Note: the PDK is modified. The flow below ran on ASAP7 with modified .lib files, in which the cells' delays, pin capacitances and power were randomly rescaled. The results are therefore not those of the original ASAP7. The other PDK files (.lef, .gds, wire RC) are unchanged.

$ cat src/rtl/mul_host_driver.sv
// Host-side driver for a combinational/approximate multiplier: request/response handshake around a
// settle window, with exact-product comparison and saturating error statistics.
module mul_host_driver #(
    parameter int WIDTH  = 4,
    parameter int SETTLE = 1,
    parameter int CNT_W  = 16
) (
    input  logic                 i_clk,
    input  logic                 i_rst,
    input  logic                 i_req_valid,
    output logic                 o_req_ready,
    input  logic [WIDTH-1:0]     i_req_a,
    input  logic [WIDTH-1:0]     i_req_b,
    output logic                 o_rsp_valid,
    input  logic                 i_rsp_ready,
    output logic [2*WIDTH-1:0]   o_rsp_prod,
    output logic [2*WIDTH-1:0]   o_rsp_exact,
    output logic [2*WIDTH:0]     o_rsp_err,
    output logic                 o_rsp_mismatch,
    output logic                 o_rsp_ovf,
    input  logic                 i_stat_clear,
    output logic [CNT_W-1:0]     o_stat_ops,
    output logic [CNT_W-1:0]     o_stat_errs,
    output logic [2*WIDTH-1:0]   o_stat_max_abs,
    output logic [CNT_W-1:0]     o_stat_sum_abs,
    output logic [WIDTH-1:0]     o_mu_in1,
    output logic [WIDTH-1:0]     o_mu_in2,
    input  logic [2*WIDTH-1:0]   i_mu_out,
    input  logic                 i_mu_overflow
);

    localparam int PW = 2 * WIDTH;
    localparam int CW = $clog2(SETTLE + 1);
    localparam int SW = ((CNT_W > PW) ? CNT_W : PW) + 1;
    localparam logic [CW-1:0]    SETTLE_C = CW'(SETTLE);
    localparam logic [CNT_W-1:0] CNT_MAX  = '1;

    typedef enum logic [1:0] {
        S_IDLE,
        S_WAIT,
        S_RESP
    } state_t;

    state_t             r_state;
    state_t             w_next_state;
    logic               w_accept;
    logic               w_capture;
    logic [CW-1:0]      r_cnt;
    logic [WIDTH-1:0]   r_op_a;
    logic [WIDTH-1:0]   r_op_b;

    logic [PW-1:0]      r_rsp_prod;
    logic [PW-1:0]      r_rsp_exact;
    logic [PW:0]        r_rsp_err;
    logic               r_rsp_mismatch;
    logic               r_rsp_ovf;

    logic [CNT_W-1:0]   r_stat_ops;
    logic [CNT_W-1:0]   r_stat_errs;
    logic [PW-1:0]      r_stat_max_abs;
    logic [CNT_W-1:0]   r_stat_sum_abs;

    always_comb begin
        // NOTE: every always_comb output gets a default first so no path can infer a latch.
        w_next_state = r_state;
        w_accept     = 1'b0;
        w_capture    = 1'b0;
        case (r_state)
            S_IDLE: begin
                if (i_req_valid) begin
                    w_accept     = 1'b1;
                    w_next_state = S_WAIT;
                end
            end
            S_WAIT: begin
                if (r_cnt == CW'(1)) begin
                    w_capture    = 1'b1;
                    w_next_state = S_RESP;
                end
            end
            S_RESP: begin
                if (i_rsp_ready) begin
                    w_next_state = S_IDLE;
                end
            end
            default: w_next_state = S_IDLE;
        endcase
    end

    logic [PW-1:0]      w_exact;
    logic [PW:0]        w_err;
    logic [PW-1:0]      w_abs;
    logic               w_mismatch;

    assign w_exact    = PW'(r_op_a) * PW'(r_op_b);
    assign w_err      = {1'b0, i_mu_out} - {1'b0, w_exact};
    // Magnitude taken from the operand order rather than negating the 2W+1 result; |err| fits 2W bits.
    assign w_abs      = w_err[PW] ? (w_exact - i_mu_out) : (i_mu_out - w_exact);
    assign w_mismatch = (i_mu_out != w_exact);

    logic [CNT_W-1:0]   w_base_ops;
    logic [CNT_W-1:0]   w_base_errs;
    logic [PW-1:0]      w_base_max;
    logic [CNT_W-1:0]   w_base_sum;
    logic [CNT_W-1:0]   w_ops_next;
    logic [CNT_W-1:0]   w_errs_next;
    logic [PW-1:0]      w_max_next;
    logic [SW-1:0]      w_sum_wide;
    logic [CNT_W-1:0]   w_sum_next;

    // A clear coincident with a capture wipes the old totals first, then this capture is counted.
    assign w_base_ops  = i_stat_clear ? '0 : r_stat_ops;
    assign w_base_errs = i_stat_clear ? '0 : r_stat_errs;
    assign w_base_max  = i_stat_clear ? '0 : r_stat_max_abs;
    assign w_base_sum  = i_stat_clear ? '0 : r_stat_sum_abs;

    assign w_ops_next  = (w_base_ops == CNT_MAX) ? w_base_ops : w_base_ops + CNT_W'(1);
    assign w_errs_next = (!w_mismatch || w_base_errs == CNT_MAX) ? w_base_errs
                                                                   : w_base_errs + CNT_W'(1);
    assign w_max_next  = (w_abs > w_base_max) ? w_abs : w_base_max;
    assign w_sum_wide  = SW'(w_base_sum) + SW'(w_abs);
    assign w_sum_next  = (w_sum_wide > SW'(CNT_MAX)) ? CNT_MAX : w_sum_wide[CNT_W-1:0];

    // NOTE: sequential state uses non-blocking assignments so all registers update from pre-edge values.
    always_ff @(posedge i_clk) begin
        if (i_rst) begin
            r_state        <= S_IDLE;
            r_cnt          <= '0;
            r_op_a         <= '0;
            r_op_b         <= '0;
            r_rsp_prod     <= '0;
            r_rsp_exact    <= '0;
            r_rsp_err      <= '0;
            r_rsp_mismatch <= 1'b0;
            r_rsp_ovf      <= 1'b0;
            r_stat_ops     <= '0;
            r_stat_errs    <= '0;
            r_stat_max_abs <= '0;
            r_stat_sum_abs <= '0;
        end else begin
            r_state <= w_next_state;

            if (w_accept) begin
                r_op_a <= i_req_a;
                r_op_b <= i_req_b;
                r_cnt  <= SETTLE_C;
            end else if (r_state == S_WAIT) begin
                r_cnt <= r_cnt - CW'(1);
            end

            if (w_capture) begin
                r_rsp_prod     <= i_mu_out;
                r_rsp_exact    <= w_exact;
                r_rsp_err      <= w_err;
                r_rsp_mismatch <= w_mismatch;
                r_rsp_ovf      <= i_mu_overflow;
                r_stat_ops     <= w_ops_next;
                r_stat_errs    <= w_errs_next;
                r_stat_max_abs <= w_max_next;
                r_stat_sum_abs <= w_sum_next;
            end else if (i_stat_clear) begin
                r_stat_ops     <= '0;
                r_stat_errs    <= '0;
                r_stat_max_abs <= '0;
                r_stat_sum_abs <= '0;
            end
        end
    end

    assign o_req_ready    = (r_state == S_IDLE);
    assign o_rsp_valid    = (r_state == S_RESP);
    assign o_rsp_prod     = r_rsp_prod;
    assign o_rsp_exact    = r_rsp_exact;
    assign o_rsp_err      = r_rsp_err;
    assign o_rsp_mismatch = r_rsp_mismatch;
    assign o_rsp_ovf      = r_rsp_ovf;
    assign o_stat_ops     = r_stat_ops;
    assign o_stat_errs    = r_stat_errs;
    assign o_stat_max_abs = r_stat_max_abs;
    assign o_stat_sum_abs = r_stat_sum_abs;
    assign o_mu_in1       = r_op_a;
    assign o_mu_in2       = r_op_b;

endmodule

$ cat config.mk
export PLATFORM = asap7
export DESIGN_NAME = mul_host_driver
export DESIGN_NICKNAME = d
export VERILOG_FILES = /design/src/rtl/mul_host_driver.sv
export SDC_FILE = /design/constraint.sdc
export NUM_CORES = 1
export LEC_CHECK = 0
export ABC_AREA = 1
export BC_NLDM_LIB_FILES = /design/modified/asap7sc7p5t_AO_RVT_FF_nldm_211120.lib /design/modified/asap7sc7p5t_INVBUF_RVT_FF_nldm_220122.lib /design/modified/asap7sc7p5t_OA_RVT_FF_nldm_211120.lib /design/modified/asap7sc7p5t_SIMPLE_RVT_FF_nldm_211120.lib /design/modified/asap7sc7p5t_SEQ_RVT_FF_nldm_220123.lib
export BUFFER_PORTS_ARGS = -buffer_cell BUFx2_ASAP7_75t_R
export CORE_MARGIN = 1.5
export CORE_UTILIZATION = 27
export CORNER = BC
export DETAILED_ROUTE_END_ITERATION = 16
export PLACE_DENSITY = 0.46
export SETUP_SLACK_MARGIN = 5.0
export SLEW_MARGIN = 5
export SYNTH_ARGS = -nofsm -noshare
export SYNTH_HDL_FRONTEND = slang
export SYNTH_SLANG_ARGS = --single-unit
$ cat constraint.sdc
# times in ps, capacitances in fF
create_clock -name i_clk -period 1530 [get_ports i_clk]
set_input_delay 306 -clock i_clk [delete_from_list [all_inputs] [get_ports i_clk]]
set_output_delay 306 -clock i_clk [all_outputs]
set_load 10 [all_outputs]
$ cat asap7_excerpts/config.mk
# Some lines of asap7/config.mk
# A value set with ?= is a default, which the design's own settings replace.
export DONT_USE_CELLS          = *x1p*_ASAP7* *xp*_ASAP7*
export DONT_USE_CELLS          += SDF* ICG*
export MIN_ROUTING_LAYER       ?= M2
export MIN_CLK_ROUTING_LAYER   ?= M4
export MAX_ROUTING_LAYER       ?= M7
$ cat asap7_excerpts/tech.lef
# Some lines of asap7/lef/asap7_tech_1x_201209.lef
LAYER M1
  TYPE ROUTING ;
  DIRECTION VERTICAL ;
  PITCH 0.036 ;
  WIDTH 0.018 ;
END M1
LAYER M2
  TYPE ROUTING ;
  DIRECTION HORIZONTAL ;
  WIDTH 0.018 ;
  PITCH 0.045 0.036 ;
END M2
LAYER M3
  TYPE ROUTING ;
  DIRECTION VERTICAL ;
  PITCH 0.036 ;
  WIDTH 0.018 ;
END M3
LAYER M4
  TYPE ROUTING ;
  DIRECTION HORIZONTAL ;
  PITCH 0.048 ;
  WIDTH 0.024 ;
END M4
LAYER M5
  TYPE ROUTING ;
  DIRECTION VERTICAL ;
  PITCH 0.048 ;
  WIDTH 0.024 ;
END M5
LAYER M6
  TYPE ROUTING ;
  DIRECTION HORIZONTAL ;
  PITCH 0.064 ;
  WIDTH 0.032 ;
END M6
LAYER M7
  TYPE ROUTING ;
  DIRECTION VERTICAL ;
  PITCH 0.064 ;
  WIDTH 0.032 ;
  TYPE ROUTING ;
  DIRECTION VERTICAL ;
END M7
# Some lines of asap7/lef/asap7sc7p5t_28_R_1x_220121a.lef
SITE asap7sc7p5t
  CLASS CORE ;
  SIZE 0.054 BY 0.270 ;
END asap7sc7p5t
$ cat asap7_excerpts/setRC.tcl
# Some lines of asap7/setRC.tcl
# Resistance in kohm and capacitance in fF, per um of wire. Final timing uses extracted values instead.
set_layer_rc -layer M2 -resistance 4.62311E-02 -capacitance 1.84542E-01
set_layer_rc -layer M3 -resistance 3.63251E-02 -capacitance 1.53955E-01
set_layer_rc -layer M4 -resistance 2.03083E-02 -capacitance 1.89434E-01
set_layer_rc -layer M5 -resistance 1.93005E-02 -capacitance 1.71593E-01
set_layer_rc -layer M6 -resistance 1.18619E-02 -capacitance 1.76146E-01
set_layer_rc -layer M7 -resistance 1.25311E-02 -capacitance 1.47030E-01
set_wire_rc -signal -resistance 3.23151E-02 -capacitance 1.73323E-01
set_wire_rc -clock -resistance 5.13971E-02 -capacitance 1.44549E-01
$ cat asap7_excerpts/modified/cells.lib
/* Modified .lib (not the original ASAP7 values) */
/* An excerpt, not the whole library; the values are the modified ones that the flow read. It holds,
   for a selection of cell families, the type with the most total area after synthesis of run 1.
   Some cells of the worst setup path after synthesis of run 1 are included. Delay tables are given
   for some arcs of that path, cut to the rows and columns near its slews and loads. Further tables
   are examples, with their first few index points only. Units and nominal conditions, the same in
   each file, are given once. Everything else is left out. */
/* /design/modified/asap7sc7p5t_AO_RVT_FF_nldm_211120.lib (modified) */
library (asap7sc7p5t_AO_RVT_FF_nldm_211120) {
  delay_model : table_lookup;
  capacitive_load_unit (1,ff);
  leakage_power_unit : "1pW";
  time_unit : "1ps";
  voltage_unit : "1V";
  nom_voltage : 0.77;
  lu_table_template (delay_template_7x7_x1) {
    variable_1 : input_net_transition;
    variable_2 : total_output_net_capacitance;
  }
  cell (AOI21x1_ASAP7_75t_R) {
    area : 0.11664;
    leakage_power () {
      value : 107.454;
    }
    pin (Y) {
      direction : output;
      function : "(!A1 * !B) + (!A2 * !B)";
      max_capacitance : 23.04;
      timing () {
        related_pin : "A1";
        timing_sense : negative_unate;
        timing_type : combinational;
        cell_rise (delay_template_7x7_x1) {
          index_1 ("10, 20, 40");
          index_2 ("1.44, 2.88, 5.76");
          values ( \
            "14.902, 20.5653, 31.5653", \
            "17.5962, 23.8706, 34.994", \
            "21.6058, 28.9916, 41.5722" \
          );
        }
      }
    }
    pin (A1) {
      direction : input;
      capacitance : 1.41336;
    }
    pin (A2) {
      direction : input;
      capacitance : 1.24234;
    }
    pin (B) {
      direction : input;
      capacitance : 1.41545;
    }
  }
}
/* /design/modified/asap7sc7p5t_INVBUF_RVT_FF_nldm_220122.lib (modified) */
library (asap7sc7p5t_INVBUF_RVT_FF_nldm_211120) {
  lu_table_template (delay_template_7x7_x1) {
    variable_1 : input_net_transition;
    variable_2 : total_output_net_capacitance;
  }
  power_lut_template (power_template_7x7_x1) {
    variable_1 : input_transition_time;
    variable_2 : total_output_net_capacitance;
  }
  cell (BUFx2_ASAP7_75t_R) {
    area : 0.0729;
    leakage_power () {
      value : 99.1556;
    }
    pin (Y) {
      direction : output;
      function : "A";
      max_capacitance : 92.16;
    }
    pin (A) {
      direction : input;
      capacitance : 0.640517;
    }
  }
  cell (BUFx6f_ASAP7_75t_R) {
    area : 0.1458;
    pin (Y) {
      direction : output;
      function : "A";
      max_capacitance : 184.32;
      timing () {
        related_pin : "A";
        timing_sense : positive_unate;
        timing_type : combinational;
        cell_rise (delay_template_7x7_x1) {
          index_1 ("20, 40, 80");
          index_2 ("11.52, 23.04");
          values ( \
            "28.0938, 35.7441", \
            "33.1619, 40.8095", \
            "39.8012, 47.4607" \
          );
        }
      }
    }
    pin (A) {
      direction : input;
      capacitance : 1.47981;
    }
  }
  cell (INVx1_ASAP7_75t_R) {
    area : 0.04374;
    leakage_power () {
      value : 32.6162;
    }
    pin (Y) {
      direction : output;
      function : "!A";
      max_capacitance : 46.08;
      timing () {
        related_pin : "A";
        timing_sense : negative_unate;
        timing_type : combinational;
        cell_rise (delay_template_7x7_x1) {
          index_1 ("10, 20, 40, 80, 160");
          index_2 ("1.44, 2.88, 5.76");
          values ( \
            "8.42151, 12.0847, 19.3803", \
            "11.0924, 15.4313, 22.7308", \
            "14.7708, 20.5831, 29.3843", \
            "19.9586, 27.7066, 39.5552", \
            "27.1731, 37.4964, 53.6636" \
          );
        }
      }
      internal_power () {
        related_pin : "A";
        rise_power (power_template_7x7_x1) {
          index_1 ("5, 10, 20");
          index_2 ("0.72, 1.44, 2.88");
          values ( \
            "0.0967907, 0.0996855, 0.102061", \
            "0.0931928, 0.094935, 0.0966983", \
            "0.0944496, 0.0951303, 0.0956982" \
          );
        }
      }
    }
    pin (A) {
      direction : input;
      capacitance : 0.656367;
    }
  }
}
/* /design/modified/asap7sc7p5t_OA_RVT_FF_nldm_211120.lib (modified) */
library (asap7sc7p5t_OA_RVT_FF_nldm_211120) {
  lu_table_template (delay_template_7x7_x1) {
    variable_1 : input_net_transition;
    variable_2 : total_output_net_capacitance;
  }
  cell (OA21x2_ASAP7_75t_R) {
    area : 0.10206;
    leakage_power () {
      value : 94.7144;
    }
    pin (Y) {
      direction : output;
      function : "(A1 * B) + (A2 * B)";
      max_capacitance : 92.16;
    }
    pin (A1) {
      direction : input;
      capacitance : 0.624541;
    }
    pin (A2) {
      direction : input;
      capacitance : 0.654975;
    }
    pin (B) {
      direction : input;
      capacitance : 0.642684;
    }
  }
  cell (OAI21x1_ASAP7_75t_R) {
    area : 0.11664;
    pin (Y) {
      direction : output;
      function : "(!A1 * !A2) + (!B)";
      max_capacitance : 46.08;
      timing () {
        related_pin : "A1";
        timing_sense : negative_unate;
        timing_type : combinational;
        cell_fall (delay_template_7x7_x1) {
          index_1 ("20, 40");
          index_2 ("0.72, 1.44");
          values ( \
            "12.0278, 15.0878", \
            "14.2625, 18.1473" \
          );
        }
      }
    }
    pin (A1) {
      direction : input;
      capacitance : 1.2516;
    }
    pin (A2) {
      direction : input;
      capacitance : 1.08971;
    }
    pin (B) {
      direction : input;
      capacitance : 1.39268;
    }
  }
}
/* /design/modified/asap7sc7p5t_SIMPLE_RVT_FF_nldm_211120.lib (modified) */
library (asap7sc7p5t_SIMPLE_RVT_FF_nldm_250407) {
  lu_table_template (delay_template_7x7) {
    variable_1 : input_net_transition;
    variable_2 : total_output_net_capacitance;
  }
  power_lut_template (power_template_7x7) {
    variable_1 : input_transition_time;
    variable_2 : total_output_net_capacitance;
  }
  cell (AND3x1_ASAP7_75t_R) {
    area : 0.08748;
    cell_leakage_power : 90.2752;
    leakage_power () {
      value : 90.2752;
    }
    pin (Y) {
      direction : output;
      function : "(A * B * C)";
      max_capacitance : 46.08;
      timing () {
        related_pin : "A";
        timing_sense : positive_unate;
        timing_type : combinational;
        cell_rise (delay_template_7x7) {
          index_1 ("5, 10, 20");
          index_2 ("0.72, 1.44");
          values ( \
            "25.8154, 30.011", \
            "27.8734, 32.0458", \
            "31.953, 36.1472" \
          );
        }
      }
    }
    pin (A) {
      direction : input;
      capacitance : 0.712121;
    }
    pin (B) {
      direction : input;
      capacitance : 0.667567;
    }
    pin (C) {
      direction : input;
      capacitance : 0.703505;
    }
  }
  cell (FAx1_ASAP7_75t_R) {
    area : 0.20412;
    cell_leakage_power : 114.89;
    leakage_power () {
      value : 114.89;
    }
    pin (CON) {
      direction : output;
      function : "(!A * !B) + (!A * !CI) + (!B * !CI)";
      max_capacitance : 46.08;
    }
    pin (SN) {
      direction : output;
      function : "(A * B * !CI) + (A * !B * CI) + (!A * B * CI) + (!A * !B * !CI)";
      max_capacitance : 46.08;
      timing () {
        related_pin : "CI";
        timing_sense : non_unate;
        timing_type : combinational;
        cell_fall (delay_template_7x7) {
          index_1 ("40, 80, 160, 320");
          index_2 ("1.44, 2.88, 5.76, 11.52");
          values ( \
            "68.8631, 96.8538, 151.225, 259.001", \
            "82.8632, 113.889, 170.278, 278.551", \
            "102.488, 139.039, 203.238, 317.076", \
            "130.069, 173.836, 250.026, 381.138" \
          );
        }
      }
    }
    pin (A) {
      direction : input;
      capacitance : 1.87982;
    }
    pin (B) {
      direction : input;
      capacitance : 2.06262;
    }
    pin (CI) {
      direction : input;
      capacitance : 1.51919;
    }
  }
  cell (NAND2x1_ASAP7_75t_R) {
    area : 0.08748;
    cell_leakage_power : 78.1344;
    leakage_power () {
      value : 78.1344;
    }
    pin (Y) {
      direction : output;
      function : "(!A) + (!B)";
      max_capacitance : 46.08;
      timing () {
        related_pin : "A";
        timing_sense : negative_unate;
        timing_type : combinational;
        cell_rise (delay_template_7x7) {
          index_1 ("5, 10, 20");
          index_2 ("0.72, 1.44");
          values ( \
            "12.0977, 15.2212", \
            "14.6546, 17.7968", \
            "19.1791, 22.9178" \
          );
        }
      }
    }
    pin (A) {
      direction : input;
      capacitance : 0.830815;
    }
    pin (B) {
      direction : input;
      capacitance : 0.832023;
    }
  }
  cell (NOR2x1_ASAP7_75t_R) {
    area : 0.08748;
    cell_leakage_power : 39.9094;
    leakage_power () {
      value : 39.9094;
    }
    pin (Y) {
      direction : output;
      function : "(!A * !B)";
      max_capacitance : 46.08;
      timing () {
        related_pin : "A";
        timing_sense : negative_unate;
        timing_type : combinational;
        cell_fall (delay_template_7x7) {
          index_1 ("20, 40, 80");
          index_2 ("1.44, 2.88");
          values ( \
            "16.4465, 21.2737", \
            "21.2533, 27.5267", \
            "27.624, 35.9066" \
          );
        }
      }
      internal_power () {
        related_pin : "B";
        rise_power (power_template_7x7) {
          index_1 ("5, 10, 20");
          index_2 ("0.72, 1.44, 2.88");
          values ( \
            "0.565294, 0.578358, 0.588865", \
            "0.550769, 0.561603, 0.57588", \
            "0.548202, 0.553699, 0.562805" \
          );
        }
      }
    }
    pin (A) {
      direction : input;
      capacitance : 1.05676;
    }
    pin (B) {
      direction : input;
      capacitance : 1.07106;
    }
  }
  cell (OR5x1_ASAP7_75t_R) {
    area : 0.11664;
    cell_leakage_power : 91.3577;
    leakage_power () {
      value : 91.3577;
    }
    pin (Y) {
      direction : output;
      function : "(A) + (B) + (C) + (D) + (E)";
      max_capacitance : 46.08;
      timing () {
        related_pin : "A";
        timing_sense : positive_unate;
        timing_type : combinational;
        cell_rise (delay_template_7x7) {
          index_1 ("5, 10");
          index_2 ("0.72, 1.44, 2.88");
          values ( \
            "19.4526, 22.9282, 29.2352", \
            "21.9176, 25.3927, 31.7149" \
          );
        }
      }
    }
    pin (A) {
      direction : input;
      capacitance : 0.459545;
    }
    pin (B) {
      direction : input;
      capacitance : 0.423207;
    }
    pin (C) {
      direction : input;
      capacitance : 0.421584;
    }
    pin (D) {
      direction : input;
      capacitance : 0.421913;
    }
    pin (E) {
      direction : input;
      capacitance : 0.454936;
    }
  }
  cell (XOR2x2_ASAP7_75t_R) {
    area : 0.16038;
    cell_leakage_power : 214.499;
    leakage_power () {
      value : 214.499;
    }
    pin (Y) {
      direction : output;
      function : "(A * !B) + (!A * B)";
      max_capacitance : 92.16;
      timing () {
        related_pin : "A";
        timing_sense : non_unate;
        timing_type : combinational;
        cell_rise (delay_template_7x7) {
          index_1 ("5, 10, 20");
          index_2 ("1.44, 2.88, 5.76");
          values ( \
            "37.3187, 41.4953, 48.6052", \
            "39.6893, 43.8726, 50.981", \
            "43.812, 47.9988, 55.1116" \
          );
        }
      }
    }
    pin (A) {
      direction : input;
      capacitance : 1.05558;
    }
    pin (B) {
      direction : input;
      capacitance : 1.14664;
    }
  }
}
/* /design/modified/asap7sc7p5t_SEQ_RVT_FF_nldm_220123.lib (modified) */
library (asap7sc7p5t_SEQ_RVT_FF_nldm_220123) {
  lu_table_template (delay_template_7x7) {
    variable_1 : input_net_transition;
    variable_2 : total_output_net_capacitance;
  }
  power_lut_template (passive_power_template_7x1) {
    variable_1 : input_transition_time;
  }
  cell (DFFHQNx1_ASAP7_75t_R) {
    area : 0.2916;
    leakage_power () {
      value : 200.428;
    }
    pin (QN) {
      direction : output;
      function : "IQN";
      max_capacitance : 46.08;
      timing () {
        related_pin : "CLK";
        timing_sense : non_unate;
        timing_type : rising_edge;
        cell_fall (delay_template_7x7) {
          index_1 ("5, 10");
          index_2 ("2.88, 5.76, 11.52");
          values ( \
            "59.023, 71.6042, 92.5884", \
            "61.1949, 73.7747, 94.738" \
          );
        }
      }
    }
    pin (CLK) {
      direction : input;
      capacitance : 0.464589;
      internal_power () {
        when : "(!D * !QN)";
        fall_power (passive_power_template_7x1) {
          index_1 ("5, 10");
          values ( \
            "0.532855, 0.528554" \
          );
        }
      }
    }
    pin (D) {
      direction : input;
      capacitance : 0.553001;
    }
    ff (IQN,IQNN) {
      clocked_on : "CLK";
      next_state : "!D";
    }
  }
}
Results with the modified .lib:
# Word-level counts from Yosys, hierarchy flattened

Index checks and enable logic that the tools add are counted.

Flip-flop bits (word level): 94
Bits in latches: 0
RAM bits: 0
Bits in read-only memories: 0
Memories: 0

$add $sub $neg: 7
Multipliers: 1
Divide/modulo/power cells: 0
Magnitude comparators: 2
Equality and inequality tests: 8
Shift operators: 0
Mux-type cells: 23
Bitwise gates (word level): 0
Reduce and logical (&&, ||, !) cells: 5

Operator list:

| operator                                                               | number |
|---|---|
| 16-bit two-way mux                                                     | 9 |
| 16-bit by 1-bit adder with 16-bit output, second input constant        | 2 |
| 16-bit == test, second input constant                                  | 2 |
| 8-bit two-way mux                                                      | 4 |
| 16-bit by 8-bit adder with 17-bit output                               | 1 |
| 17-bit by 16-bit > comparator with 1-bit output, second input constant | 1 |
| 8-bit subtractor                                                       | 2 |
| 8-bit by 8-bit subtractor with 9-bit output                            | 1 |
| 8-bit > comparator                                                     | 1 |
| 4-bit by 4-bit multiplier with 8-bit output                            | 1 |
| 8-bit != test                                                          | 1 |
| 1-bit two-way mux                                                      | 6 |
| 2-bit two-way mux                                                      | 3 |
| 2-bit one-hot mux with 3 select lines                                  | 1 |
| 2-bit != test, second input constant                                   | 2 |
| 3-bit AND reduction                                                    | 1 |
| 2-bit by 1-bit == test with 1-bit output, second input constant        | 1 |
| 2-bit == test, second input constant                                   | 1 |
| 2-bit logical NOT                                                      | 1 |
| 2-bit by 1-bit != test with 1-bit output, second input constant        | 1 |
| 2-bit nonzero test                                                     | 1 |
| 1-bit logical NOT                                                      | 1 |
| 1-bit logical OR                                                       | 1 |
| 1-bit subtractor, second input constant                                | 1 |

# Depth between registers and ports, before layout

Gate-level depths: netlist of run 1.

Depth in word-level cells: 7
Mapped depth: 30

# Least setup slack after synthesis of run 1

OpenSTA, ideal clock, no wires.

Path kind: reg-to-reg
Start point: register r_op_b[2] (netlist: o_mu_in2[2])
End point: register r_stat_sum_abs[0] (netlist: o_stat_sum_abs[0])
Library setup time: 15.6 ps
Arrival: 920.1 ps
Required time: 1514.4 ps
Slack: 594.3 ps
Stages on the path, launching flop included: 25
Cells stage by stage: DFFHQNx1 NOR2x2 NOR2x1 AO21x1 XOR2x2 FAx1 FAx1 INVx1 FAx1 INVx1 OAI21x1 AOI21x1 INVx1 AOI21x1 BUFx6f NOR2x1 NOR2x1 FAx1 INVx1 NOR3x1 OAI21x1 NOR2x2 OAI21x1 NOR2x2 OA21x2

Word-level cells in the longest chain between the ends: 7

Ends and longest elaborated chain:

| element                                                                         | line   | text |
|---|---|---|
| from (decl)                                                                     | 50     | `logic [WIDTH-1:0] r_op_b;` |
| from (signal assigned)                                                          | 145    | `r_op_b <= i_req_b;` |
| 4-bit by 4-bit multiplier with 8-bit output (*)                                 | 95     | `assign w_exact = PW'(r_op_a) * PW'(r_op_b);` |
| net w_exact[3]                                                                  | 90     | `logic [PW-1:0] w_exact;` |
| 8-bit by 8-bit subtractor with 9-bit output or 8-bit subtractor (tied branches) | 96, 98 |  |
| 8-bit two-way mux (*)                                                           | 98     | `assign w_abs = w_err[PW] ? (w_exact - i_mu_out) : (i_mu_out - w_exact);` |
| 16-bit by 8-bit adder with 17-bit output (*)                                    | 121    | `assign w_sum_wide = SW'(w_base_sum) + SW'(w_abs);` |
| 17-bit by 16-bit > comparator with 1-bit output                                 | 122    | `assign w_sum_next = (w_sum_wide > SW'(CNT_MAX)) ? CNT_MAX : w_sum_wide[CNT_W-1:0];` |
| 16-bit two-way mux (*)                                                          | 122    |  |
| 16-bit two-way mux (*)                                                          | 151    | `if (w_capture) begin` |
| to (signal assigned)                                                            | 160    | `r_stat_sum_abs <= w_sum_next;` |
| to (decl)                                                                       | 61     | `logic [CNT_W-1:0] r_stat_sum_abs;` |

Mark *: on every way through the listed nets, which the timed path passes. The rest lies on a longest branch.
A chain may end at the register's enable or synchronous reset.

# Final worst setup path of run 1

Start point: register r_op_b[2] (netlist: o_mu_in2[2])
End point: register r_stat_sum_abs[13] (netlist: o_stat_sum_abs[13])

The elaborated chain is that of the path after synthesis.

# Cells and area after synthesis of run 1, for the excerpt's cell types

Cells by type:

| cell                          | number | area of all instances (um^2) |
|---|---|---|
| DFFHQNx1                      | 94     | 27.410 |
| NOR2x1                        | 189    | 16.534 |
| INVx1                         | 202    | 8.835 |
| OA21x2                        | 70     | 7.144 |
| AOI21x1                       | 59     | 6.882 |
| NAND2x1                       | 49     | 4.287 |
| OAI21x1                       | 33     | 3.849 |
| XOR2x2                        | 20     | 3.208 |
| FAx1                          | 10     | 2.041 |
| AND3x1                        | 23     | 2.012 |
| BUFx2                         | 25     | 1.822 |
| OR5x1                         | 4      | 0.467 |
| BUFx6f                        | 1      | 0.146 |
| types not in the excerpt (22) | 176    | 23.415 |
| all cells                     | 955    | 108.052 |

# Slew, load and delay along the worst setup path after synthesis of run 1

OpenSTA, ideal clock, no wires.

Path kind: reg-to-reg
Launch clock arrival: 0.0 ps

Arc by arc:

| cell     | timing arc | edge in and out | slew at the input (ps) | fanout | load (fF) | arc delay (ps) |
|---|---|---|---|---|---|---|
| DFFHQNx1 | CLK to QN  | rise to fall    | 0.0                    | 5      | 5.88      | 69.9 |
| NOR2x2   | A to Y     | fall to rise    | 55.1                   | 3      | 2.51      | 19.0 |
| NOR2x1   | A to Y     | rise to fall    | 25.9                   | 2      | 1.81      | 19.2 |
| AO21x1   | B to Y     | fall to fall    | 21.8                   | 1      | 1.06      | 28.9 |
| XOR2x2   | A to Y     | fall to rise    | 14.0                   | 1      | 2.06      | 43.1 |
| FAx1     | B to SN    | rise to rise    | 17.6                   | 4      | 4.07      | 103.2 |
| FAx1     | CI to SN   | rise to fall    | 126.4                  | 4      | 4.51      | 163.0 |
| INVx1    | A to Y     | fall to rise    | 131.8                  | 3      | 3.75      | 38.5 |
| FAx1     | B to CON   | rise to fall    | 48.1                   | 1      | 0.66      | 32.2 |
| INVx1    | A to Y     | fall to rise    | 38.7                   | 2      | 2.40      | 18.3 |
| OAI21x1  | A1 to Y    | rise to fall    | 22.6                   | 1      | 1.41      | 15.4 |
| AOI21x1  | A1 to Y    | fall to rise    | 30.2                   | 4      | 4.24      | 32.1 |
| INVx1    | A to Y     | rise to fall    | 53.2                   | 2      | 2.48      | 18.0 |
| AOI21x1  | A1 to Y    | fall to rise    | 22.6                   | 2      | 2.55      | 23.1 |
| BUFx6f   | A to Y     | rise to rise    | 49.3                   | 10     | 12.58     | 35.4 |
| NOR2x1   | B to Y     | rise to fall    | 23.9                   | 1      | 1.06      | 13.3 |
| NOR2x1   | A to Y     | fall to rise    | 26.2                   | 4      | 3.73      | 24.7 |
| FAx1     | CI to CON  | rise to fall    | 35.5                   | 1      | 0.66      | 27.2 |
| INVx1    | A to Y     | fall to rise    | 36.0                   | 2      | 2.41      | 17.8 |
| NOR3x1   | C to Y     | rise to fall    | 22.1                   | 1      | 1.09      | 19.4 |
| OAI21x1  | A2 to Y    | fall to rise    | 25.0                   | 3      | 3.61      | 31.3 |
| NOR2x2   | A to Y     | rise to fall    | 45.3                   | 2      | 3.25      | 22.9 |
| OAI21x1  | A2 to Y    | fall to rise    | 25.7                   | 4      | 6.75      | 44.5 |
| NOR2x2   | B to Y     | rise to fall    | 75.9                   | 4      | 4.05      | 26.8 |
| OA21x2   | A1 to Y    | fall to fall    | 32.4                   | 1      | 0.55      | 33.2 |

Arrival: 920.1 ps
Required time: 1514.4 ps
Slack: 594.3 ps

Results with the modified .lib:
==> results of run 1 <==
[cell type report]
type | instances | area, sq um
Clock buffer | 15 | 2.35
Clock inverter | 1 | 0.117
Fill cell | 1972 | 272
Inverter | 203 | 8.89
Multi-Input combinational cell | 632 | 69.8
Sequential cell | 94 | 27.4
Tap cell | 146 | 4.26
Timing Repair Buffer | 119 | 8.75
[Yosys cell counts, drive strengths merged]
| cell | instances | area share (%) |
|---|---|---|
| XOR2 | 21 | 3.1 |
| NOR3 | 70 | 11 |
| DFFHQN | 94 | 25 |
| AND2 | 16 | 1.3 |
| OAI21 | 33 | 3.6 |
| OR5 | 4 | 0.43 |
| AO21 | 32 | 2.6 |
| OA21 | 70 | 6.6 |
| AND5 | 4 | 0.43 |
| MAJ | 2 | 0.24 |
| AND4 | 4 | 0.38 |
| AOI22 | 2 | 0.27 |
| XNOR2 | 6 | 0.90 |
| INV | 203 | 8.2 |
| OAI22 | 1 | 0.13 |
| AOI211 | 1 | 0.16 |
| NAND2 | 54 | 4.6 |
| OR2 | 2 | 0.16 |
| AO22 | 1 | 0.12 |
| OA211 | 4 | 0.43 |
| AO32 | 1 | 0.11 |
| NAND3 | 7 | 1.0 |
| BUF | 26 | 1.8 |
| NOR2 | 201 | 17 |
| OR4 | 4 | 0.38 |
| AOI21 | 59 | 6.4 |
| AND3 | 23 | 1.9 |
| FA | 10 | 1.9 |
[flip-flops by register name, indices dropped and copies added, names as in the netlist]
| signal | flops |
|---|---|
| o_mu_in1 | 4 |
| o_mu_in2 | 4 |
| o_rsp_err | 9 |
| o_rsp_exact | 8 |
| o_rsp_mismatch | 1 |
| o_rsp_ovf | 1 |
| o_rsp_prod | 8 |
| o_stat_errs | 16 |
| o_stat_max_abs | 8 |
| o_stat_ops | 16 |
| o_stat_sum_abs | 16 |
| r_cnt | 1 |
| r_state | 2 |
[power groups by stage]
stage | clock network [mW] | registers, mW | logic (mW)
6_report | 0.0669 | 0.0753 | 0.0944
3_5_place_dp | 0 | 0.0780 | 0.0957
3_3_place_gp | 0 | 0.0780 | 0.0958
5_1_grt | 0.0716 | 0.0757 | 0.0995
2_1_floorplan | 0 | 0.0776 | 0.0825
4_1_cts | 0.0690 | 0.0754 | 0.0959
[layout by cell type, fill, tap and decap left out, drive strengths merged]
cell type	count
INV	204
NOR2	201
BUF	134
DFFHQN	94
OA21	70
NOR3	70
AOI21	59
NAND2	54
OAI21	33
AO21	32
AND3	23
XOR2	21
AND2	16
FA	10
NAND3	7
XNOR2	6
OR5	4
OR4	4
AND4	4
OA211	4
AND5	4
AOI22	2
MAJ	2
OR2	2
AOI211	1
AO22	1
OAI22	1
AO32	1
[metrics by stage]
| stage | setup WS (ps) | cell area [sq um] | power, mW |
|---|---|---|---|
| finish | 469 | 122 | 0.237 |
| floorplan | 594 | 108 | 0.160 |
| CTS | 453 | 122 | 0.240 |
| global route | 415 | 122 | 0.247 |
| global placement | 462 | 119 | 0.174 |
| detailed placement | 449 | 119 | 0.174 |
[layer usage]
| metal | up-vias | part of all wire, % | routed length (microns) |
|---|---|---|---|
| M7 | - | 0 | 0 |
| M6 | 0 | 0 | 0 |
| M5 | 0 | 3.2 | 81 |
| M4 | 69 | 5.3 | 132 |
| M3 | 242 | 46 | 1160 |
| M2 | 4151 | 45 | 1140 |
| M1 | 3180 | - | - |
[kinds of logic after synthesis]
family	count (synthesis)	share of synthesized area, %
flip-flops	94	25.4
AO/OA/AOI/OAI	204	20.4
AND/OR/NAND/NOR	389	38.1
buffers and inverters	229	10.1
XOR/XNOR	27	4.03
adder cells (fa/ha/maj)	12	2.13
[worst max-delay path: stages (launching register included)]
cell                  delay, ps
DFFHQNx1_ASAP7_75t_R         83
NOR2x1_ASAP7_75t_R           33
AO21x1_ASAP7_75t_R           35
XOR2x2_ASAP7_75t_R           43
FAx1_ASAP7_75t_R            113
FAx1_ASAP7_75t_R            182
INVx1_ASAP7_75t_R            45
FAx1_ASAP7_75t_R             35
INVx1_ASAP7_75t_R            20
OAI21x1_ASAP7_75t_R          16
AOI21x1_ASAP7_75t_R          33
INVx1_ASAP7_75t_R            19
AOI21x1_ASAP7_75t_R          70
NOR2x1_ASAP7_75t_R           55
NOR2x2_ASAP7_75t_R           33
NAND2x1_ASAP7_75t_R          24
NAND2x1_ASAP7_75t_R          30
NOR2x1_ASAP7_75t_R           20
NAND2x1_ASAP7_75t_R          29
NOR2x2_ASAP7_75t_R           19
OAI21x1_ASAP7_75t_R          47
NOR2x2_ASAP7_75t_R           30
NOR2x1_ASAP7_75t_R           18
AOI21x1_ASAP7_75t_R          12
[final timing paths]
path / from / endpoint / slack (ps) / depth (start not counted)
worst max-delay path: o_mu_in2[2] / o_stat_sum_abs[13] / 469 / 23
worst min-delay path: o_rsp_err[1] / o_rsp_err[1] / 57 / 1
worst max register to register: o_mu_in2[2] / o_stat_sum_abs[13] / 469 / 23
worst min register to register: o_rsp_err[1] / o_rsp_err[1] / 57 / 1
==> implementation parameters, run 1 <==
Parameter                              Value

GRT
  Number of global-route vias before repair ... 7289
  Maximum number of pins on one net before global-route repair ... 42
  GRT Resource Usage Total ... 5.83%
  Gr ovfl total ... 0
  GR M2 Demand/Resource ... 13.6%
  Global-route wire length before repair ... 3.91 mm
  M3 demand-to-capacity share in global routing ... 11.2%
  M4 global-route usage ... 2.04%
  Most congested layer reported by global routing ... M2

Final layout
  Utilization after layout ... 30.9%
  Count of non-filler cells in the finished layout ... 1210
  Area growth, synth to finish ... 12.5%
  Final layout net count ... 1091
  Antenna fix cells ... 0
  Fraction of layout instances using a drive strength above 1 ... 25.7%

CTS
  Total number of H-tree levels ... 3
  TritonCTS buffer count ... 9
  Insertion delay of the later-clocked pin in the worst-skew pair ... 76 ps
  Number of sinks driven by the clock tree ... 94
  Hold-fix buffers at CTS ... 0
  TritonCTS clock tree ... built
  Clock-pin slew on the worst setup and hold paths ... 31 ps
  Post-CTS Resized ... 0
  Number of buffers between clock root and the deepest sink ... 2
  CTS Root Buffer Type ... BUFx4_ASAP7_75t_R
  Count of buffers added by post-CTS timing repair for setup ... 0

Logic synthesis
  Number of distinct standard cells referenced by the synthesized netlist ... 35
  Total standard cell area after synthesis ... 108 sq um
  Total of warnings raised by yosys ... 1
  Flops & latches, synth ... 94
  Sequential share of the synthesized area ... 25.4%
  Mean area per synthesized cell ... 0.113 sq um
  Total nets after synthesis ... 987
  Number of standard cells after synthesis ... 955

Timing
  Shortest period the worst path allows ... 1061 ps
  Max Freq ... 943 MHz
  Final slew viol count ... 0
  Max-Slew Margin vs Limit ... 41.1%
  Fin Hold WS ... 56.9 ps
  Slew @ Worst Pin ... 189 ps
  Final Setup Violations ... 0
  Setup TNS ... 0 ps
  Ratio of final minimum period to clock period ... 69.3%
  RSZ-0062 raised after global routing ... false
  Number of hold violations in the final report ... 0
  Worst Clk Skew ... 5.36 ps

Die
  Core Region ... 394 sq um
  Initial Util ... 27.4%
  Area enclosed by the die boundary ... 529 sq um
  Die Y ... 23.0 microns
  Top-level I/O count ... 115
  Die width ... 23.0 microns
  Site Rows ... 73

Worst setup path
  Type of the setup path with the least slack ... reg2reg
  Worst-path maximum fanout ... 11
  Arrival time at the worst endpoint ... 1129 ps
  Launching element type of the critical path ... flip-flop
  Type of destination of the critical path ... flip-flop
  Data required time at the worst endpoint ... 1599 ps

Drt
  Remaining design rule violation count ... 0
  Detailed-route wire length ... 2.51 mm
  Routed wirelength normalized by instance count ... 2.07 microns
  Number of vias in the routed layout ... 7642
  Drt initial violations ... 91
  Number of iterations in the first detailed-routing pass ... 4
  Antenna Nets Post-Route ... 0
  Post-DR vias/cell ... 6.32

Pwr
  Clk network pwr share ... 28.3%
  Power dissipated by switching net loads ... 0.104 mW
  Cell Pwr Density ... 1950 nW/um^2
  Int Pwr ... 0.133 mW
  Net Sw Frac ... 43.8%
  Part of the total power dissipated in sequential elements ... 31.8%
  Leakage power figure ... 81.6 nW
  Fraction of power consumed by combinational cells ... 39.9%
  IR drop worst, VDD ... 0.668 mV

Hold path
  Type of the most critical hold path ... reg2reg

Placement
  Input/output buffers ... 114
  Routability congestion estimate from global placement ... 0.541
  Detailed Place HPWL ... 2.02 mm
  Instance count after placement with tap cells included ... 1194

Outcome
  Outcome ... completed

Job
  Max-capacitance violation count ... 0
Note: power is estimated with default switching activity, not from simulation.
==> run 2: changes to the inputs <==
Settings changed: ABC_AREA 1 to 0.
Clock period 1530 ps to 1074 ps, I/O delays scaled along.
Results with the modified .lib:
==> run 2 against run 1 <==
  * Largest cell class unchanged
  * Hold slack gained 4.3 ps
  * Flip-flop and latch count unchanged
  * Cell count shrank 5.6%
  * Die area is 0.52% lower
  * Final area fell by 0.97%
  * Core utilization decreased by 0.22 points
  * Clock power rose by 21%
==> implementation parameters, run 2 <==
Parameter                              Value

Logic synthesis
  Total nets after synthesis ... 924 (-6.4%)
  Total standard cell area after synthesis ... 107 sq um (-0.61%)
  Number of distinct standard cells referenced by the synthesized netlist ... 43 (+23%)
  Post-synth ARST share ... 0% (unchanged)
  Most instantiated cells after synthesis ... INVx1_ASAP7_75t_R (117), DFFHQNx1_ASAP7_75t_R (94), OA211x2_ASAP7_75t_R (65)
  Mean area per synthesized cell ... 0.120 sq um (+6.4%)
  Sequential share of the synthesized area ... 25.5% (+0.15 points)
  Most used flip-flop cell after synthesis ... DFFHQNx1_ASAP7_75t_R
  Flops & latches, synth ... 94 (unchanged)
  Largest cells by area after synthesis ... DFFHQNx1_ASAP7_75t_R (26%), OA211x2_ASAP7_75t_R (7.1%), XNOR2x2_ASAP7_75t_R (5.2%), NOR2x1_ASAP7_75t_R (4.9%), INVx1_ASAP7_75t_R (4.8%)
  Portion of synthesized cell area occupied by the leading cell type ... 25.5% (+0.15 points)
  Number of standard cells after synthesis ... 892 (-6.6%)
  Post-synthesis cell type with the largest combined area ... DFFHQNx1_ASAP7_75t_R
  Total of warnings raised by yosys ... 1 (unchanged)
  Most instantiated library cell after synthesis ... INVx1_ASAP7_75t_R

Drt
  Post-DR vias/cell ... 7.19 (+14%)
  Number of iterations in the first detailed-routing pass ... 4 (unchanged)
  Drt initial violations ... 165 (+81%)
  Sum of M3 wire segment lengths after detailed routing ... 1.39 mm (+19%)
  Detailed-route wire length ... 2.81 mm (+12%)
  Number of vias in the routed layout ... 8206 (+7.4%)
  Routed wirelength normalized by instance count ... 2.46 microns (+19%)
  Antenna Nets Post-Route ... 0 (unchanged)
  Routed length on M2 ... 1.20 mm (+5.8%)
  Remaining design rule violation count ... 0 (unchanged)
  DR WL M4 ... 154 microns (+17%)

Timing
  Slew @ Worst Pin ... 160 ps (-29.0 ps)
  Max Freq ... 974 MHz (+3.3%)
  Worst Clk Skew ... 5.32 ps (-0.0407 ps)
  RSZ-0062 raised after global routing ... false
  Final Setup Violations ... 0 (unchanged)
  Max-Slew Margin vs Limit ... 50.1% (+9.1 points)
  Ratio of final minimum period to clock period ... 95.6% (+26 points)
  Final slew viol count ... 0 (unchanged)
  Fin Hold WS ... 61.2 ps (+4.27 ps)
  Number of hold violations in the final report ... 0 (unchanged)
  Shortest period the worst path allows ... 1027 ps (-34.1 ps)

CTS
  TritonCTS clock tree ... built
  Number of buffers between clock root and the deepest sink ... 2 (unchanged)
  Clock-pin slew on the worst setup and hold paths ... 31 ps (about the same)
  Total number of H-tree levels ... 3 (unchanged)
  Number of sinks driven by the clock tree ... 94 (unchanged)
  CTS Root Buffer Type ... BUFx4_ASAP7_75t_R
  Insertion delay of the later-clocked pin in the worst-skew pair ... 77 ps (about the same)
  TritonCTS buffer count ... 9 (unchanged)
  Hold-fix buffers at CTS ... 0 (unchanged)

Die
  Area enclosed by the die boundary ... 526 sq um (-0.52%)
  Top-level I/O count ... 115 (unchanged)
  Initial Util ... 27.3% (-0.093 points)
  Site Rows ... 73 (unchanged)
  Core Region ... 393 sq um (-0.27%)
  Die Y ... 22.9 microns (-0.26%)
  Die width ... 22.9 microns (-0.26%)

Worst setup path
  Reg-to-reg startpoint ... o_mu_in1[1]
  Type of the setup path with the least slack ... reg2reg
  Launching element type of the critical path ... flip-flop
  Worst-path maximum fanout ... 6 (-5)
  Data required time at the worst endpoint ... 1148 ps (-450 ps)
  Source of the critical timing path ... o_mu_in1[1]
  Type of destination of the critical path ... flip-flop
  Arrival time at the worst endpoint ... 1101 ps (-28 ps)

Hold path
  Worst hold start ... o_stat_ops[15]
  Type of the most critical hold path ... reg2reg

Final layout
  Fraction of layout instances using a drive strength above 1 ... 44.1% (+18 points)
  Post-route design area ... 120 sq um (-0.97%)
  Area growth, synth to finish ... 12.1%
  Number of filler cells placed in the layout ... 1928 (-2.2%)
  Final layout net count ... 1023 (-6.2%)
  Antenna fix cells ... 0 (unchanged)
  Most common cell after layout, fill and taps aside ... INVx1_ASAP7_75t_R
  Most used cells in the layout excluding fill and tap cells ... INVx1_ASAP7_75t_R (117), BUFx2_ASAP7_75t_R (114), DFFHQNx1_ASAP7_75t_R (93)
  Utilization after layout ... 30.6% (-0.22 points)
  Count of non-filler cells in the finished layout ... 1142 (-5.6%)

GRT
  Gr ovfl total ... 0 (unchanged)
  Number of global-route vias before repair ... 7510 (+3.0%)
  Maximum number of pins on one net before global-route repair ... 46 (+9.5%)
  Global-route wire length before repair ... 4.23 mm (+8.2%)
  GRT Resource Usage Total ... 6.33% (+0.50 points)

Pwr
  Net Sw Frac ... 41.6% (-2.2 points)
  Part of the total power dissipated in sequential elements ... 35.2% (+3.4 points)
  Fraction of power consumed by combinational cells ... 37.8% (-2.1 points)
  Int Pwr ... 0.174 mW (+31%)
  Leakage power figure ... 96.0 nW (+18%)
  Tot Pwr ... 0.299 mW (+26%)
  IR drop worst, VDD ... 0.858 mV (+28%)
  Cell Pwr Density ... 2480 nW/um^2 (+27%)
  Power dissipated by switching net loads ... 0.124 mW (+20%)
  Clk network pwr share ... 27.1% (-1.2 points)

Placement
  Routability congestion estimate from global placement ... 0.554 (+2.4%)
  DP Area ... 117 sq um (-1.5%)
  Detailed Place HPWL ... 2.19 mm (+8.2%)
  Input/output buffers ... 114 (unchanged)
  Instance count after placement with tap cells included ... 1117 (-6.4%)

Job
  Max-capacitance violation count ... 0 (unchanged)

Outcome
  Outcome ... completed
-- run 2: cell count changes after synthesis, moves of 32 or more --
cell | before | now
NOR2x1_ASAP7_75t_R | 189 | 60
INVx1_ASAP7_75t_R | 202 | 117
OA211x2_ASAP7_75t_R | 4 | 65
NOR3x1_ASAP7_75t_R | 69 | 10
OR3x1_ASAP7_75t_R | 0 | 45
AOI21x1_ASAP7_75t_R | 59 | 15
OR2x2_ASAP7_75t_R | 2 | 38
AND2x2_ASAP7_75t_R | 16 | 49
OA21x2_ASAP7_75t_R | 70 | 38
-- run 2: worst max-delay path, cell delays in order (launching register included) --
cell and delay (ps):
DFFHQNx1_ASAP7_75t_R 72, NOR2x1_ASAP7_75t_R 19, XNOR2x2_ASAP7_75t_R 45, XNOR2x2_ASAP7_75t_R 37
FAx1_ASAP7_75t_R 100, FAx1_ASAP7_75t_R 46, OA211x2_ASAP7_75t_R 67, OR5x1_ASAP7_75t_R 58
OAI21x1_ASAP7_75t_R 52, AO21x2_ASAP7_75t_R 45, MAJx2_ASAP7_75t_R 38, AO32x1_ASAP7_75t_R 41
OR2x2_ASAP7_75t_R 37, FAx1_ASAP7_75t_R 36, AND2x2_ASAP7_75t_R 44, NAND3x1_ASAP7_75t_R 21
AND5x1_ASAP7_75t_R 60, OR4x1_ASAP7_75t_R 43, AOI211x1_ASAP7_75t_R 48, BUFx3_ASAP7_75t_R 39
AO32x1_ASAP7_75t_R 32, OA211x2_ASAP7_75t_R 42
-- run 2: kinds of logic after synthesis --
logic type | Yosys count | synth area share [%]
buffers and inverters | 169 | 8.66
AND/OR/NAND/NOR | 320 | 27.7
adder cells (fa/ha/maj) | 27 | 3.98
flip-flops | 94 | 25.5
AO/OA/AOI/OAI | 240 | 27.9
XOR/XNOR | 42 | 6.29
-- run 2: area by class of cell --
type,instances,area [sq um],area share [%]
multi-input combinational,629,70.8,58.8
sequential,94,27.4,22.8
timing repair buffer,140,10.6,8.79
inverter,117,5.12,4.25
tap,146,4.26,3.54
clock buffer,12,1.59,1.32
clock inverter,4,0.569,0.472
-- run 2: what timing repair did --
item | in CTS | in global routing
setup buffers | 3 | 6
endpoints found under the setup margin | 2 | 13
gates resized for setup | 0 | 2
pin swaps | 1 | 3
-- run 2: metrics by stage --
step | TNS, ps | setup slack, ps
floorplan | -43.3 | -26.1
global placement | 0 | 8.65
detailed placement | -7.31 | -7.31
CTS | 0 | 11.2
global route | 0 | 9.17
finish | 0 | 47.4
-- run 2: path summary, 6_finish.rpt --
check / endpoint / slack, ps / cells past startpoint
max reg2reg: o_stat_sum_abs[12] / 47 / 21
min reg2reg: o_stat_ops[15] / 61 / 1
min: o_stat_ops[15] / 61 / 1
max: o_stat_sum_abs[12] / 47 / 21
-- run 2: power by group through the flow --
| stage | combinational, mW | sequential (mW) | clock [mW] |
|---|---|---|---|
| finish | 0.113 | 0.105 | 0.0808 |
| global route | 0.118 | 0.105 | 0.0872 |
| CTS | 0.113 | 0.105 | 0.0835 |
| detailed placement | 0.113 | 0.109 | 0 |
| global placement | 0.113 | 0.109 | 0 |
| floorplan | 0.0981 | 0.108 | 0 |
-- run 2: per-layer routing --
metal  part of all wire [%]  vias to the layer above  GRT usage [%]
M6                        0                        0              0
M7                        0                        -              0
M4                      5.5                       57           1.85
M2                       43                     4603           14.3
M3                       49                      281           13.0
M5                      2.3                        0           1.48
M1                        -                     3265              -
==> run 3: changes to the inputs <==
Settings changed: PLACE_DENSITY 0.46 to 0.42, SKIP_CTS_REPAIR_TIMING set to 1.
Results with the modified .lib:
==> run 3 against run 2 <==
  * Combinational power hardly changed
  * Via count is 0.71% higher
  * Wire length is 2.7% higher
  * Largest cell class unchanged
  * Global-route usage is 0.25 points higher
  * Worst setup slack better by 4.5 ps
==> implementation parameters, run 3 (synthesis results as in run 2) <==
Parameter                              Value

Die
  Die width ... 22.9 microns (unchanged)
  Site Rows ... 73 (unchanged)
  Die Y ... 22.9 microns (unchanged)
  Initial Util ... 27.3% (unchanged)
  Core Region ... 393 sq um (unchanged)
  Area enclosed by the die boundary ... 526 sq um (unchanged)
  Top-level I/O count ... 115 (unchanged)

CTS
  Clock-pin slew on the worst setup and hold paths ... 31 ps (about the same)
  TritonCTS buffer count ... 9 (unchanged)
  TritonCTS clock tree ... built
  Number of buffers between clock root and the deepest sink ... 2 (unchanged)
  Total number of H-tree levels ... 3 (unchanged)
  Number of sinks driven by the clock tree ... 94 (unchanged)
  CTS Root Buffer Type ... BUFx4_ASAP7_75t_R
  Insertion delay of the later-clocked pin in the worst-skew pair ... 78 ps (about the same)

Drt
  Antenna Nets Post-Route ... 0 (unchanged)
  Number of vias in the routed layout ... 8264 (+0.71%)
  Routed wirelength normalized by instance count ... 2.52 microns (+2.6%)
  Drt initial violations ... 159 (-3.6%)
  Post-DR vias/cell ... 7.22 (+0.53%)
  Remaining design rule violation count ... 0 (unchanged)
  Number of iterations in the first detailed-routing pass ... 4 (unchanged)
  Detailed-route wire length ... 2.89 mm (+2.7%)

Final layout
  Number of filler cells placed in the layout ... 1919 (-0.47%)
  Final layout net count ... 1026 (+0.29%)
  Most used cells in the layout excluding fill and tap cells ... INVx1_ASAP7_75t_R (117), BUFx2_ASAP7_75t_R (114), DFFHQNx1_ASAP7_75t_R (93)
  Utilization after layout ... 30.6% (unchanged)
  Fraction of layout instances using a drive strength above 1 ... 44.1% (about the same)
  Most common cell after layout, fill and taps aside ... INVx1_ASAP7_75t_R
  Antenna fix cells ... 0 (unchanged)
  Count of non-filler cells in the finished layout ... 1144 (+0.18%)
  Reg area ... 27.4 sq um (unchanged)
  Area growth, synth to finish ... 12.1% (unchanged)
  Area occupied by multi-input gates ... 70.8 sq um (-0.10%)

Pwr
  Cell Pwr Density ... 2460 nW/um^2 (-1.0%)
  IR drop worst, VDD ... 0.630 mV (-27%)
  Leakage power figure ... 95.9 nW (-0.10%)

Placement
  Routability congestion estimate from global placement ... 0.553 (-0.13%)
  Input/output buffers ... 114 (unchanged)
  Instance count after placement with tap cells included ... 1120 (+0.27%)
  Detailed Place HPWL ... 2.25 mm (+2.7%)

Worst setup path
  Arrival time at the worst endpoint ... 1088 ps (-13 ps)
  Worst-path maximum fanout ... 6 (unchanged)
  Launching element type of the critical path ... flip-flop
  Series of cell instances along the critical path ... NOR2x2 -> XNOR2x2 -> XNOR2x2 -> FAx1 -> BUFx3 -> FAx1 -> BUFx3 -> BUFx3 -> XOR2x2 -> OR3x1 -> AND2x2 -> MAJx2 -> MAJx2 -> OA211x2 -> OR2x2 -> FAx1 -> AND2x2 -> NAND3x1 -> AND5x1 -> OR4x1 -> AOI211x1 -> BUFx3 -> AND5x1 -> OR3x1
  Data required time at the worst endpoint ... 1140 ps (-8 ps)
  Critical path buffers and inverters ... 4 (+3)
  Cell repeated most along the worst path ... BUFx3_ASAP7_75t_R
  Slowest Stage Delay on Critical Path ... 76 ps (-23 ps)
  Top delay family on crit path ... simple AND/OR/NAND/NOR gates
  Type of the setup path with the least slack ... reg2reg
  Type of destination of the critical path ... flip-flop
  Cell with the largest stage delay on the worst path ... DFFHQNx1_ASAP7_75t_R

Timing
  Ratio of final minimum period to clock period ... 95.2% (-0.42 points)
  Slew @ Worst Pin ... 181 ps (+21.4 ps)
  Worst Clk Skew ... 5.21 ps (-0.108 ps)
  RSZ-0062 raised after global routing ... false
  Max Freq ... 978 MHz (+0.44%)
  Max-Slew Margin vs Limit ... 43.4% (-6.7 points)
  Shortest period the worst path allows ... 1022 ps (-4.54 ps)
  Final slew viol count ... 0 (unchanged)
  Number of hold violations in the final report ... 0 (unchanged)
  Final Setup Violations ... 0 (unchanged)

Job
  Max-capacitance violation count ... 0 (unchanged)

GRT
  Gr ovfl total ... 0 (unchanged)
  GRT Resource Usage Total ... 6.58% (+0.25 points)
  Maximum number of pins on one net before global-route repair ... 41 (-11%)
  Number of global-route vias before repair ... 7532 (+0.29%)
  Global-route wire length before repair ... 4.34 mm (+2.6%)

Outcome
  Outcome ... completed

Hold path
  Type of the most critical hold path ... reg2reg
==> run 3: where the power goes <==
group | leakage [nW] | internal, mW | switching [mW]
Combinational | 73.8 | 0.0412 | 0.0718
Sequential | 20.6 | 0.101 | 0.00421
Clock | 1.59 | 0.0279 | 0.0491
Total | 95.9 | 0.170 | 0.125
==> run 3: final timing paths <==
path | from | to | slack (ps) | cells past startpoint
max | o_mu_in2[1] | o_stat_sum_abs[14] | 52 | 24
min | o_stat_errs[15] | o_stat_errs[15] | 60 | 1
max reg2reg | o_mu_in2[1] | o_stat_sum_abs[14] | 52 | 24
min reg2reg | o_stat_errs[15] | o_stat_errs[15] | 60 | 1
==> run 3: metrics by stage <==
stage	worst slack, ps	cell area [sq um]	hold slack (ps)	power [mW]	TNS, ps
2_1_floorplan	-26.1	108	55.3	0.206	-43.3
3_3_place_gp	6.90	118	58.1	0.223	0
3_5_place_dp	-7.95	118	58.3	0.223	-7.95
4_1_cts	-9.24	120	61.0	0.299	-9.24
5_1_grt	20.2	120	62.7	0.308	0
6_report	51.9	120	60.1	0.296	0
==> run 3: layout make-up <==
cell class | instances | area share [%]
Multi-Input combinational cell | 629 | 58.8
Clock buffer | 11 | 1.15
Inverter | 117 | 4.25
Sequential cell | 94 | 22.8
Clock inverter | 4 | 0.484
Tap cell | 146 | 3.54
Timing Repair Buffer | 143 | 9.01
==> run 3: routing by layer <==
| layer | vias up | wire length (microns) | global-route usage [%] |
|---|---|---|---|
| M5 | 0 | 66 | 1.47 |
| M6 | 0 | 0 | 0 |
| M2 | 4612 | 1270 | 15.4 |
| M7 | - | 0 | 0 |
| M3 | 315 | 1370 | 12.8 |
| M4 | 68 | 178 | 2.36 |
| M1 | 3269 | - | - |
